## config.mk

```make
export PLATFORM = asap7
export DESIGN_NAME = output_stream_selector
export DESIGN_NICKNAME = d
export VERILOG_FILES = /design/src/rtl/test_sel_pkg.sv /design/src/rtl/sync_2ff.sv /design/src/rtl/output_stream_selector.sv
export SDC_FILE = /design/constraint.sdc
export NUM_CORES = 1
export LEC_CHECK = 0
export ABC_AREA = 1
export BUFFER_PORTS_ARGS = -buffer_cell BUFx2_ASAP7_75t_R
export CAP_MARGIN = 30
export CORE_MARGIN = 2
export CORE_UTILIZATION = 45
export CORNER = WC
export DETAILED_ROUTE_END_ITERATION = 8
export GPL_ROUTABILITY_DRIVEN = 0
export GPL_TIMING_DRIVEN = 0
export MAX_ROUTING_LAYER = M5
export PLACE_DENSITY = 0.73
export SETUP_SLACK_MARGIN = 5.0
export SLEW_MARGIN = 40
export SYNTH_ARGS = -nofsm -noshare
export SYNTH_HDL_FRONTEND = slang
export SYNTH_SLANG_ARGS = --single-unit
```

## constraint.sdc

```tcl
# times in ps, capacitances in fF
create_clock -name CLK -period 815 [get_ports CLK]
set_input_delay 0 -clock CLK [delete_from_list [all_inputs] [get_ports CLK]]
set_output_delay 0 -clock CLK [all_outputs]
set_load 1 [all_outputs]
```

## src/rtl/test_sel_pkg.sv

```systemverilog
// Shared types and helpers for the test-output stream selector.
// Holds the FSM encoding and the enable decode function.
package test_sel_pkg;

    typedef enum logic [1:0] {
        IDLE  = 2'd0,
        BLANK = 2'd1,
        PASS  = 2'd2
    } sel_state_e;

    localparam int MAX_CH = 32;

    typedef struct packed {
        logic       ok;
        logic       multi;
        logic [4:0] idx;
    } dec_t;

    // ok: exactly one bit set (idx is its position); multi: more than one set
    function automatic dec_t onehot_decode(input logic [MAX_CH-1:0] v);
        dec_t        r;
        int unsigned n;
        r = '0;
        n = 0;
        for (int i = 0; i < MAX_CH; i++) begin
            if (v[i]) begin
                n++;
                r.idx = 5'(i);
            end
        end
        r.ok    = (n == 1);
        r.multi = (n > 1);
        return r;
    endfunction

endpackage

```

## src/rtl/sync_2ff.sv

```systemverilog
// Width-parametrised two-flop synchroniser.
// Asynchronous active-high reset clears both stages.
module sync_2ff #(
    parameter int W = 1
) (
    input  logic         clk,
    input  logic         rst,
    input  logic [W-1:0] d,
    output logic [W-1:0] q
);

    logic [W-1:0] meta;

    always_ff @(posedge clk or posedge rst) begin
        if (rst) begin
            meta <= '0;
            q    <= '0;
        end else begin
            meta <= d;
            q    <= meta;
        end
    end

endmodule

```

## src/rtl/output_stream_selector.sv

```systemverilog
// Registered test-output selector: synchronised one-hot enable,
// blanking on every source change, output strobe and sample counter.
module output_stream_selector
    import test_sel_pkg::*;
#(
    parameter int BW        = 21,
    parameter int NCH       = 4,
    parameter int BLANK_CYC = 4,
    parameter int CNTW      = 16
) (
    input  logic                    CLK,
    input  logic                    RST,
    input  logic [NCH*BW-1:0]       IN_DATA,
    input  logic [NCH-1:0]          IN_VALID,
    input  logic [NCH-1:0]          ENABLE,
    output logic [BW-1:0]           OUT,
    output logic                    OUT_VALID,
    output logic                    OUT_CLK,
    output logic [$clog2(NCH)-1:0]  ACTIVE_CH,
    output logic                    PASSING,
    output logic                    ERR_MULTI,
    output logic [CNTW-1:0]         SAMPLE_CNT
);

    localparam int CHW = $clog2(NCH);
    localparam int BCW = (BLANK_CYC > 1) ? $clog2(BLANK_CYC) : 1;
    localparam logic [BCW-1:0] BLANK_LD = BCW'(BLANK_CYC - 1);

    logic [NCH-1:0] ens;

    sync_2ff #(.W(NCH)) u_en_sync (
        .clk (CLK),
        .rst (RST),
        .d   (ENABLE),
        .q   (ens)
    );

    dec_t           dec;
    logic           tgt_ok;
    logic [CHW-1:0] tgt;

    assign dec    = onehot_decode(32'(ens));
    assign tgt_ok = dec.ok && ({27'd0, dec.idx} < 32'(NCH));
    assign tgt    = CHW'(dec.idx);

    sel_state_e      state_q, state_d;
    logic [CHW-1:0]  active_q, active_d;
    logic [BCW-1:0]  bcnt_q, bcnt_d;
    logic [BW-1:0]   out_q, out_d;
    logic            vld_q, vld_d;
    logic            oclk_q;
    logic            err_q;
    logic [CNTW-1:0] cnt_q, cnt_d;

    logic [BW-1:0]   sel_data;
    logic            sel_vld;
    logic            take;

    always_comb begin
        sel_data = '0;
        sel_vld  = 1'b0;
        for (int i = 0; i < NCH; i++) begin
            if (active_q == CHW'(i)) begin
                sel_data = IN_DATA[i*BW +: BW];
                sel_vld  = IN_VALID[i];
            end
        end
    end

    // A target change always wins over a same-cycle sample.
    always_comb begin
        state_d  = state_q;
        active_d = active_q;
        bcnt_d   = bcnt_q;
        out_d    = out_q;
        vld_d    = 1'b0;
        cnt_d    = cnt_q;
        take     = 1'b0;
        unique case (state_q)
            IDLE: begin
                out_d = '0;
                if (tgt_ok) begin
                    active_d = tgt;
                    bcnt_d   = BLANK_LD;
                    state_d  = BLANK;
                end
            end
            BLANK: begin
                out_d = '0;
                if (bcnt_q != '0) begin
                    bcnt_d = bcnt_q - BCW'(1);
                end else if (!tgt_ok) begin
                    state_d = IDLE;
                end else if (tgt != active_q) begin
                    active_d = tgt;
                    bcnt_d   = BLANK_LD;
                end else begin
                    state_d = PASS;
                    cnt_d   = '0;
                    take    = sel_vld;
                end
            end
            PASS: begin
                if (!tgt_ok) begin
                    state_d = IDLE;
                    out_d   = '0;
                end else if (tgt != active_q) begin
                    state_d  = BLANK;
                    active_d = tgt;
                    bcnt_d   = BLANK_LD;
                    out_d    = '0;
                end else begin
                    take = sel_vld;
                end
            end
            default: state_d = IDLE;
        endcase
        if (take) begin
            out_d = sel_data;
            vld_d = 1'b1;
            if (cnt_d != '1) cnt_d = cnt_d + CNTW'(1);
        end
    end

    always_ff @(posedge CLK or posedge RST) begin
        if (RST) begin
            state_q  <= IDLE;
            active_q <= '0;
            bcnt_q   <= '0;
            out_q    <= '0;
            vld_q    <= 1'b0;
            oclk_q   <= 1'b0;
            err_q    <= 1'b0;
            cnt_q    <= '0;
        end else begin
            state_q  <= state_d;
            active_q <= active_d;
            bcnt_q   <= bcnt_d;
            out_q    <= out_d;
            vld_q    <= vld_d;
            oclk_q   <= vld_q;
            err_q    <= dec.multi;
            cnt_q    <= cnt_d;
        end
    end

    assign OUT        = out_q;
    assign OUT_VALID  = vld_q;
    assign OUT_CLK    = oclk_q;
    assign ACTIVE_CH  = active_q;
    assign PASSING    = (state_q == PASS);
    assign ERR_MULTI  = err_q;
    assign SAMPLE_CNT = cnt_q;

endmodule

```

== Word level (Yosys, flattened, before mapping) ==
Cells that the tools add are included.
Operators by class
  shift-type cells: 0
  bitwise gates (word level): 0
  multiply operators: 0
  $lt $le $gt $ge: 2
  multiplexer cells: 47
  div/mod/pow operators: 0
  add/subtract/negate cells: 5
  eq/ne operators: 13
  reduce and logical (&&, ||, !) cells: 11
Operators with widths (count)
  $mux W21: 7
  $add A32 B1 Y32 const B: 3
  $mux W16: 6
  $mux W32: 3
  $pmux W21 S2: 1
  $eq A32 B1 Y1 const B: 1
  $gt A32 B1 Y1 const B: 1
  $mux W2: 14
  $pmux W2 S3: 3
  $add A16 B1 Y16 const B: 1
  $ne A16 B16 Y1 const B: 1
  $mux W1: 10
  $mux W5: 2
  $eq A2 B2 Y1 const B: 3
  $reduce_bool A3 Y1: 2
  $lt A5 B3 Y1 const B: 1
  $eq A2 B1 Y1 const B: 2
  $logic_not A2 Y1: 2
  $ne A2 B2 Y1 const B: 2
  $ne A4 B2 Y1 const B: 1
  $reduce_and A2 Y1: 2
  $reduce_and A4 Y1: 1
  $ne A3 B2 Y1 const B: 1
  $ne A3 B3 Y1 const B: 1
  7 further kinds: 7
Storage, ports and cells
  flip-flop bits (word level): 54
  output and inout port bits: 43
  logic and storage cells: 88
  ROM bits: 0
  input port bits: 94
  memory bits (writable): 0
  bits in latches: 0
  memories kept: 0

== Longest topological paths before layout ==
Gate-level depths: netlist of run 1.
  word-level depth: 15
  gate-level depth with buffers: 13
  gate-level depth less buffers: 13

== By module ==
From an unflattened synthesis of run 1, not the netlist that was laid out.
Unflattened totals
  cells, all modules: 412
  area, all modules: 54.471 µm²
Modules (own cells, without submodules)
  output_stream_selector: sequential area each 17.438 µm², times used 1, area an instance 50.738 µm², cells an instance 394
  sync_2ff: sequential area each 3.033 µm², times used 1, area an instance 3.732 µm², cells an instance 18

== Least setup slack after synthesis of run 1 ==
OpenSTA, ideal clock, no wires.
  kind: register -> register
  from: register u_en_sync.q[3]
  to: register cnt_q[7] (netlist: SAMPLE_CNT[7])
  cell stages (with the launch flop): 12
  data arrival time: 520.5 ps
  setup time: 38.1 ps
  clock period less this slack: 558.6 ps
  path slack: 256.4 ps
  path through: DFFASRHQNx1 NAND2x2 NOR3x1 NOR2x1 INVx1 NAND2x1 NOR2x1 NAND2x2 NOR2x2 NAND2x1 XNOR2x2 NAND2x1
On the way
  cells in the longest elaborated chain, start to end: 9
  elaborated cells on any way between the ends: 18
Ends and longest elaborated chain
  start, declared: line sync_2ff.sv:9  | output logic [W-1:0] q
  start signal, assigned: line sync_2ff.sv:20  | q <= meta;
  $mux W5 or $mux W32 (tied branches): line test_sel_pkg.sv:26  | if (v[i]) begin
  $lt A5 B3 Y1, or another cell as far along: line output_stream_selector.sv:43  | assign tgt_ok = dec.ok && ({27'd0, dec.idx} < 32'(NCH));
  $logic_and A1 B1 Y1 or $mux W16 (tied branches): line output_stream_selector.sv:43, output_stream_selector.sv:94
  $mux W16: line output_stream_selector.sv:92  | end else if (!tgt_ok) begin
  $mux W16: line output_stream_selector.sv:90  | if (bcnt_q != '0) begin
  $mux W16: line output_stream_selector.sv:79  | unique case (state_q)
  $add A16 B1 Y16 or $ne A16 B16 Y1 (tied branches): line output_stream_selector.sv:121  | if (cnt_d != '1) cnt_d = cnt_d + CNTW'(1);
  $mux W16: line output_stream_selector.sv:121
  $mux W16 (*): line output_stream_selector.sv:118  | if (take) begin
  via cnt_d[7]: line output_stream_selector.sv:53  | logic [CNTW-1:0] cnt_q, cnt_d;
  end signal, assigned: line output_stream_selector.sv:143  | cnt_q <= cnt_d;
  end, declared: line output_stream_selector.sv:53
Mark *: on every way through the listed nets, which the timed path passes. The rest lies on a longest branch.
A chain may end at the register's enable or synchronous reset.

== Worst setup path after layout of run 1 ==
  from: register u_en_sync.q[3]
  to: register cnt_q[14] (netlist: SAMPLE_CNT[14])
The elaborated chain is that of the path after synthesis.

==> flow_summary.json, run 1 <==
{
  "status": "completed",
  "ir_worst_vdd_mv": 2.134,
  "grt_max_degree": 25,
  "grt_util_all_layers_pct": 10.30,
  "p_comb_share_pct": 59.7,
  "netlist_area_um2": 53.95,
  "io_buffers": 136,
  "synth_comb_area_leader": "compound AO/OA/AOI/OAI gates",
  "numCtsBuffers": 5,
  "synthTopCellsByArea": "DFFASRHQNx1 (38%), AO21x1 (7.6%), NAND2x1 (6.3%)",
  "chipHeight_um": 14.95,
  "synth-simple-area-share_pct": 22.65,
  "routed_wl_um": 1509,
  "fin_crit_ps": 607.6,
  "syn_inst": 420,
  "yosysSeqAreaShare_pct": 37.95,
  "ff_latch_area_um2": 20.47,
  "yosys.area.top_type": "DFFASRHQNx1",
  "fp.dieArea_um2": 223.4,
  "worst_pin_slew_ps": 135.6,
  "p_switching_uw": 102.0,
  "postCtsSetupRepairBufs": 0,
  "start_util_pct": 47.20,
  "stdcell_count": 734,
  "hold_viol": 0,
  "drtIter0Drc": 81,
  "htreeDepth": 2,
  "firstDrtPassIters": 4,
  "layout_common_cells": "BUFx2 (196), INVx1 (71), DFFASRHQNx1 (54), TIEHIx1 (54), AO21x1 (47)",
  "synthAdderAreaFrac_pct": 0,
  "gr-total-overflow": 0,
  "pin_count": 137,
  "utilization_pct": 63.41,
  "clk_pin_slew_ps": 50,
  "crit_type": "reg -> reg",
  "num_antenna_cells": 0,
  "swShare_pct": 43.57,
  "critPathMaxStageDelay_ps": 132,
  "postRouteAntennaNets": 0,
  "crit_path_max_fanout": 8,
  "ys_ff_latch": 54,
  "rsz0062_at_grt": "false",
  "vias": 4776,
  "maxCapViolCount": 0,
  "cts_root_buf": "BUFx4",
  "drt-vias-per-instance": 6.507,
  "clk-insertion-delay-late_ps": 88,
  "clkPwrFrac_pct": 13.4,
  "cp_num_buf_inv": 0,
  "route.detailed.drc": 0,
  "power.internal_uw": 131.3,
  "cpMostUsedCell": "NAND2x1",
  "hold_path.class": "in -> reg",
  "multi_input_area_um2": 27.69,
  "drive_gt1_share_pct": 38.26,
  "skew_ps": 7.687,
  "maxSlewHeadroom_pct": 57.62,
  "fmax_mhz": 1646,
  "synth_top_area_share_pct": 37.95,
  "layout_commonest_cell": "BUFx2",
  "synth_cell_types": 29,
  "crit_path_end_kind": "register",
  "final.setup.tns_ps": 0,
  "wl_per_cell_um": 2.056,
  "period_share_pct": 74.55,
  "worstPathCellList": "NAND2x2, XOR2x2, AOI21x1, AOI21x1, NAND2x1, NOR2x2, NAND2x1, NOR2x1, NAND2x1, NAND2x1, OAI21x1",
  "place_hpwl_um": 1226,
  "synth_xor_area_share_pct": 2.081,
  "synthToLayoutAreaGrowth_pct": 34.35,
  "setup_violations": 0,
  "nets": 749,
  "grt_pass1_wl_um": 2281,
  "p_leak_nw": 768.5,
  "holdWs_ps": 1.610,
  "critPathLaunchType": "register",
  "clockBufferDepth": 2,
  "fill_cells": 654,
  "cts_sinks": 54,
  "pwr-share-seq_pct": 26.9,
  "fp-row-count": 39,
  "finalMaxSlewViolations": 0,
  "die_x_um": 14.95,
  "core_area_um2": 114.3,
  "syn_avg_cell_area_um2": 0.1284,
  "path_delay_family": "simple AND/OR/NAND/NOR gates",
  "slowest_stage": "DFFASRHQNx1",
  "cp.required_ps": 876,
  "first_global_vias": 4426,
  "yosysWarnings": 1,
  "power_density_nw_per_um2": 3229,
  "synth_compound_area_share_pct": 26.59,
  "placed_cells": 689,
  "cts_tree": "built",
  "critPathArrivalTime_ps": 668
}
[tightest hold or removal path, cell delays in order]
cell and delay (ps):
BUFx2 23, AO221x1 34, AO32x1 36, BUFx2 27
[synth_stat cells]
cell type / number
AOI22x1: 1
NAND3x1: 11
OA21x2: 8
NOR3x1: 5
XNOR2x2: 2
AO21x1: 47
OAI21x1: 13
AND2x2: 6
OA211x2: 7
TIEHIx1: 1
INVx1: 72
NAND2x1: 39
BUFx3: 6
AOI21x1: 15
AOI211x1: 2
AO32x1: 12
INVx2: 3
AO221x1: 20
NOR2x2: 2
AO22x1: 4
OR3x1: 14
BUFx2: 23
BUFx6f: 1
NAND2x2: 3
AND3x1: 6
INVx3: 1
NOR2x1: 37
XOR2x2: 5
DFFASRHQNx1: 54
[final timing paths]
check	start	endpoint	slack [ps]	cells past startpoint
max	u_en_sync.q[3]	SAMPLE_CNT[14]	207	11
min	IN_DATA[21]	OUT[0]	2	4
max reg2reg	u_en_sync.q[3]	SAMPLE_CNT[14]	207	11
min reg2reg	u_en_sync.meta[3]	u_en_sync.q[3]	61	1
max in group asynchronous	RST	bcnt_q[0]	730	7
min in group asynchronous	RST	OUT[8]	15	6
[cell type report]
class / count / area share [%]
buffer: 30 / 3.239
clock buffer: 5 / 0.7041
clock inverter: 3 / 0.3420
inverter: 76 / 4.748
multi-input combinational: 259 / 38.20
sequential: 54 / 28.24
tap: 78 / 3.138
tie: 54 / 3.259
timing repair buffer: 175 / 18.13
[flip-flops by register name, indices dropped and copies added (netlist names)]
name	cells
ACTIVE_CH	2
ERR_MULTI	1
OUT	21
OUT_CLK	1
OUT_VALID	1
SAMPLE_CNT	16
bcnt_q	2
state_q	2
u_en_sync.meta	4
u_en_sync.q	4
[cell families (layout without fill, tap and decap cells)]
| logic type | count (synthesis) | after routing |
|---|---|---|
| flops | 54 | 54 |
| xor+xnor | 7 | 7 |
| simple gates | 123 | 123 |
| buf+inv | 106 | 289 |
| other cells | 1 | 54 |
| compound gates | 129 | 129 |
[per-layer routing]
metal / vias up / routed length [um] / global-route usage [%]
M7: - / 0 / -
M6: 0 / 0 / -
M5: 0 / 179 / 5.314
M4: 115 / 145 / 2.051
M3: 361 / 684 / 15.23
M2: 2489 / 500 / 16.28
M1: 1811 / - / -
[timing repair]
action / in CTS / in global routing
hold buffers: 33 / 4
resized for setup: 0 / 0
hold endpoints to repair: 67 / 4
[power groups by stage]
stage	logic, mW	clock network (mW)	registers [mW]
after global routing	0.147	0.0336	0.0635
final	0.140	0.0313	0.0630
after global placement	0.134	0	0.0643
after CTS	0.140	0.0313	0.0629
after floorplan	0.109	0	0.0635
after detailed placement	0.136	0	0.0644
[metrics by stage]
stage	instance area, um2	total power [mW]	setup WS (ps)
after detailed placement	69.02	0.2003	217.1
after global placement	68.45	0.1981	222.2
final	72.48	0.2340	207.4
after floorplan	56.26	0.1720	256.4
after CTS	72.19	0.2338	211.6
after global routing	72.48	0.2444	182.4
Power figures use the tool's default switching activity.
==> run 2, diff against run 1 <==
Clock period 815 ps to 605 ps, I/O delays scaled along.
==> flow_summary.json, run 2 (same netlist as run 1, synthesis figures left out) <==
{
  "status": "completed",
  "cp.required_ps": 665,
  "firstDrtPassIters": 4,
  "route.detailed.drc": 0,
  "first_global_vias": 4437,
  "grt_pass1_wl_um": 2286,
  "skew_ps": 7.026,
  "htreeDepth": 2,
  "crit_path_end_kind": "register",
  "hold_path.class": "in -> reg",
  "start_util_pct": 47.20,
  "worst_pin_slew_ps": 120.1,
  "rsz0062_at_grt": "true",
  "gr-total-overflow": 0,
  "cts_sinks": 54,
  "drt-vias-per-instance": 6.381,
  "crit_path_max_fanout": 8,
  "swShare_pct": 43.36,
  "critPathArrivalTime_ps": 647,
  "largest_reg_flops": 21,
  "nets": 757,
  "layout_common_cells": "BUFx2 (201), INVx1 (68), DFFASRHQNx1 (54), TIEHIx1 (54), AO21x1 (47)",
  "placed_cell_area_um2": 69.02,
  "drtIter0Drc": 78,
  "pin_count": 137,
  "core_area_um2": 114.3,
  "p_leak_nw": 785.7,
  "io_buffers": 136,
  "rrSetupSlack_ps": 18,
  "power.internal_uw": 179.7,
  "hold_viol": 0,
  "period_share_pct": 96.96,
  "p_comb_share_pct": 60.3,
  "chipHeight_um": 14.95,
  "clockBufferDepth": 2,
  "power_density_nw_per_um2": 4349,
  "clk_pin_slew_ps": 49,
  "fp.dieArea_um2": 223.4,
  "p_switching_uw": 138.2,
  "synthToLayoutAreaGrowth_pct": 35.81,
  "crit_type": "reg -> reg",
  "maxCapViolCount": 0,
  "placed_cells": 689,
  "numCtsBuffers": 5,
  "postRouteAntennaNets": 0,
  "vias": 4735,
  "finalMaxSlewViolations": 0,
  "stdcell_count": 742,
  "clkPwrFrac_pct": 13.2,
  "critPathLaunchType": "register",
  "fmax_mhz": 1705,
  "maxSlewHeadroom_pct": 62.47,
  "setup_violations": 0,
  "cts_tree": "built",
  "fin_crit_ps": 586.6,
  "grt_util_all_layers_pct": 10.32,
  "fp-row-count": 39,
  "drive_gt1_share_pct": 39.61,
  "finalInstanceArea_um2": 73.26,
  "place_hpwl_um": 1226,
  "ir_worst_vdd_mv": 2.861,
  "wl_per_cell_um": 2.035,
  "routed_wl_um": 1510,
  "clk-insertion-delay-late_ps": 87,
  "die_x_um": 14.95,
  "pwr-share-seq_pct": 26.6,
  "grt_max_degree": 25,
  "layout_commonest_cell": "BUFx2",
  "num_antenna_cells": 0,
  "cts_root_buf": "BUFx4"
}
## run 2: cell count changes in the layout (fill, tap and decap cells not counted)
cell,change
INVx2,+3
BUFx3,+2
BUFx2,+5
BUFx6f,+1
NOR2x1,-1
INVx1,-3
NOR2x2,+1
## run 2: timing repair
item / in CTS / in global routing
setup buffers: 2 / 6
endpoints found under the setup margin: 9 / 25
endpoints found under the hold margin: 67 / 4
pin swaps: 0 / 3
gates resized for setup: 0 / 5
hold buffers: 33 / 4
## run 2: through the flow
step                worst slack (ps)  setup TNS, ps  power [mW]  util, %  hold WS (ps)
global route                  -6.739         -6.739      0.3328    64.10        0.1670
floorplan                      46.42              0      0.2316        -        -18.86
CTS                            9.095              0      0.3148    63.29         1.024
finish                         18.37              0      0.3187    64.10         2.526
global placement               12.20              0      0.2666    59.89         6.899
detailed placement             7.095              0      0.2696    60.39         6.945
## run 2: path summary, 6_finish.rpt
path / from / to / cells after the start
worst max-delay path: u_en_sync.q[3] / SAMPLE_CNT[14] / 12
worst min-delay path: IN_DATA[21] / OUT[0] / 4
worst min register to register: u_en_sync.meta[3] / u_en_sync.q[3] / 1
min in group asynchronous: RST / OUT[1] / 6
worst max register to register: u_en_sync.q[3] / SAMPLE_CNT[14] / 12
max in group asynchronous: RST / OUT[16] / 7
## run 2: worst max-delay path, cell delays in order (launching register included)
cell,delay (ps)
DFFASRHQNx1,126
NAND2x2,54
BUFx3,38
XOR2x2,40
AOI21x1,22
BUFx6f,35
AO21x1,56
NOR2x1,44
NAND2x1,37
NOR2x1,32
NAND2x1,34
NAND2x1,23
OAI21x1,14
## run 2: layout make-up
class | instances | area, um2
sequential | 54 | 20.47
tie | 54 | 2.362
inverter | 76 | 3.485
tap | 78 | 2.274
multi-input combinational | 259 | 27.75
clock buffer | 5 | 0.5103
timing repair buffer | 183 | 13.81
clock inverter | 3 | 0.2479
fill | 652 | 41.03
buffer | 30 | 2.362
## run 2: metal layers
metal	up-vias	wire length, um	track usage (%)
M3	319	685	15.30
M6	0	0	-
M4	117	140	2.051
M1	1827	-	-
M5	0	180	5.314
M2	2472	503	16.28
M7	-	0	-
## run 2: power by group through the flow
stage	clock (mW)	sequential [mW]	combinational (mW)
after detailed placement	0	0.0867	0.183
after global placement	0	0.0866	0.180
after floorplan	0	0.0855	0.146
after CTS	0.0422	0.0847	0.188
final	0.0419	0.0847	0.192
after global routing	0.0452	0.0855	0.202
==> run 3, diff against run 2 <==
Settings changed: CTS_BUF_LIST set to BUFx8_ASAP7_75t_R.
==> flow_summary.json, run 3 (same netlist as run 1, synthesis figures left out) <==
{
  "status": "completed",
  "maxCapViolCount": 0,
  "wl_m3_um": 682,
  "core_area_um2": 114.3,
  "start_util_pct": 47.20,
  "postRouteAntennaNets": 0,
  "pre_cts_ws_ps": 7.095,
  "p_leak_nw": 782.7,
  "final.setup.tns_ps": 0,
  "crit_type": "reg -> reg",
  "slowest_stage": "DFFASRHQNx1",
  "utilization_pct": 63.85,
  "crit_path_end_kind": "register",
  "nets": 749,
  "firstDrtPassIters": 4,
  "fin_crit_ps": 575.1,
  "finalMaxSlewViolations": 0,
  "period_share_pct": 95.05,
  "vias": 4716,
  "worstPathCellList": "INVx1, NOR2x1, NAND2x1, INVx1, OAI21x1, OAI21x1, NOR2x1, INVx1, NOR2x2, NAND2x1, XNOR2x2, NAND2x1",
  "cts_tree": "built",
  "maxSlewHeadroom_pct": 69.25,
  "htreeDepth": 2,
  "crit_path_max_fanout": 5,
  "cts_root_buf": "BUFx8",
  "worst_pin_slew_ps": 98.40,
  "route.detailed.drc": 0,
  "largest_reg_flops": 21,
  "fp-row-count": 39,
  "cp.required_ps": 649,
  "layout_commonest_cell": "BUFx2",
  "fill_cells": 655,
  "pin_count": 137,
  "layout_common_cells": "BUFx2 (193), INVx1 (69), DFFASRHQNx1 (54), TIEHIx1 (54), AO21x1 (47)",
  "critPathArrivalTime_ps": 619,
  "first_global_vias": 4381,
  "chipHeight_um": 14.95,
  "die_x_um": 14.95,
  "clockBufferDepth": 2,
  "power_density_nw_per_um2": 4537,
  "skew_ps": 6.004,
  "critPathLaunchType": "register",
  "cts_sinks": 54,
  "critPathMaxStageDelay_ps": 103,
  "clk-insertion-delay-late_ps": 72,
  "clk_pin_slew_ps": 31,
  "drt-vias-per-instance": 6.425,
  "numCtsBuffers": 5,
  "rsz0062_at_grt": "false",
  "final.setup.worst_slack_ps": 29.92,
  "synthToLayoutAreaGrowth_pct": 35.27,
  "grt_util_all_layers_pct": 10.26,
  "ff_latch_area_um2": 20.47,
  "setup_violations": 0,
  "wl_per_cell_um": 2.048,
  "num_antenna_cells": 0,
  "gr-total-overflow": 0,
  "wl_m2_um": 492,
  "hold_path.class": "in -> reg",
  "hold_viol": 0,
  "multi_input_area_um2": 27.69,
  "drtIter0Drc": 110,
  "drive_gt1_share_pct": 38.57,
  "fmax_mhz": 1739,
  "grt_max_degree": 25,
  "grt_pass1_wl_um": 2267,
  "place_hpwl_um": 1226,
  "dr_wl_m4_um": 146,
  "fp.dieArea_um2": 223.4,
  "routed_wl_um": 1503,
  "io_buffers": 136,
  "ir_worst_vdd_mv": 3.322
}
## run 3: through the flow
stage | hold WS [ps] | area, um2 | std cells | power (mW)
floorplan | -18.86 | 56.26 | 473 | 0.2316
global placement | 6.899 | 68.45 | 687 | 0.2666
detailed placement | 6.945 | 69.02 | 689 | 0.2696
CTS | 1.456 | 71.97 | 721 | 0.3272
global route | 5.811 | 72.97 | 734 | 0.3459
finish | 5.530 | 72.97 | 734 | 0.3311
## run 3: worst max-delay path: cells and delay by family, from the launching register on
family	cells	cell delay, ps
AOI/OAI and AO/OA	2	86
xor gates and xnor gates	1	62
buffers and inverters	3	102
DFF	1	103
and+or+nand+nor	6	193
## run 3: path summary, 6_finish.rpt
check / slack (ps) / cells past startpoint / end / from
max: 30 / 12 / SAMPLE_CNT[7] / state_q[1]
min: 6 / 4 / u_en_sync.meta[2] / ENABLE[2]
max reg2reg: 30 / 12 / SAMPLE_CNT[7] / state_q[1]
min reg2reg: 62 / 1 / u_en_sync.q[3] / u_en_sync.meta[3]
max in group asynchronous: 528 / 6 / OUT[16] / RST
min in group asynchronous: 9 / 5 / u_en_sync.meta[2] / RST
## run 3: layout make-up
| type | instances | share of cell area, % |
|---|---|---|
| multi-input cells | 259 | 37.94 |
| flip-flops and latches | 54 | 28.05 |
| repair buffers | 175 | 18.12 |
| inverters | 76 | 4.755 |
| plain buffers | 30 | 3.237 |
| tie cells | 54 | 3.237 |
| well taps | 78 | 3.117 |
| clock buffers | 5 | 1.199 |
| clock inverters | 3 | 0.3397 |
## run 3: where the power goes
group          internal [mW]  switching, mW  leakage (nW)
logic                 0.0929          0.100           645
registers             0.0745        0.00971           117
clock network         0.0240         0.0290          20.4
## run 3: layer usage
layer / up-vias / track usage [%] / part of all wire, %
M7: - / - / 0
M2: 2435 / 16.11 / 33
M5: 0 / 5.314 / 12
M3: 355 / 15.06 / 45
M4: 115 / 2.277 / 9.7
M6: 0 / - / 0
M1: 1811 / - / -
## run 3: what timing repair did
item | in CTS | in global routing
hold endpoints to repair | 40 | 2
hold buffers | 22 | 2
setup buffers | 2 | 11
gates cloned | 0 | 0
pin swaps | 0 | 4
endpoints found under the setup margin | 1 | 16
gates resized for setup | 0 | 3
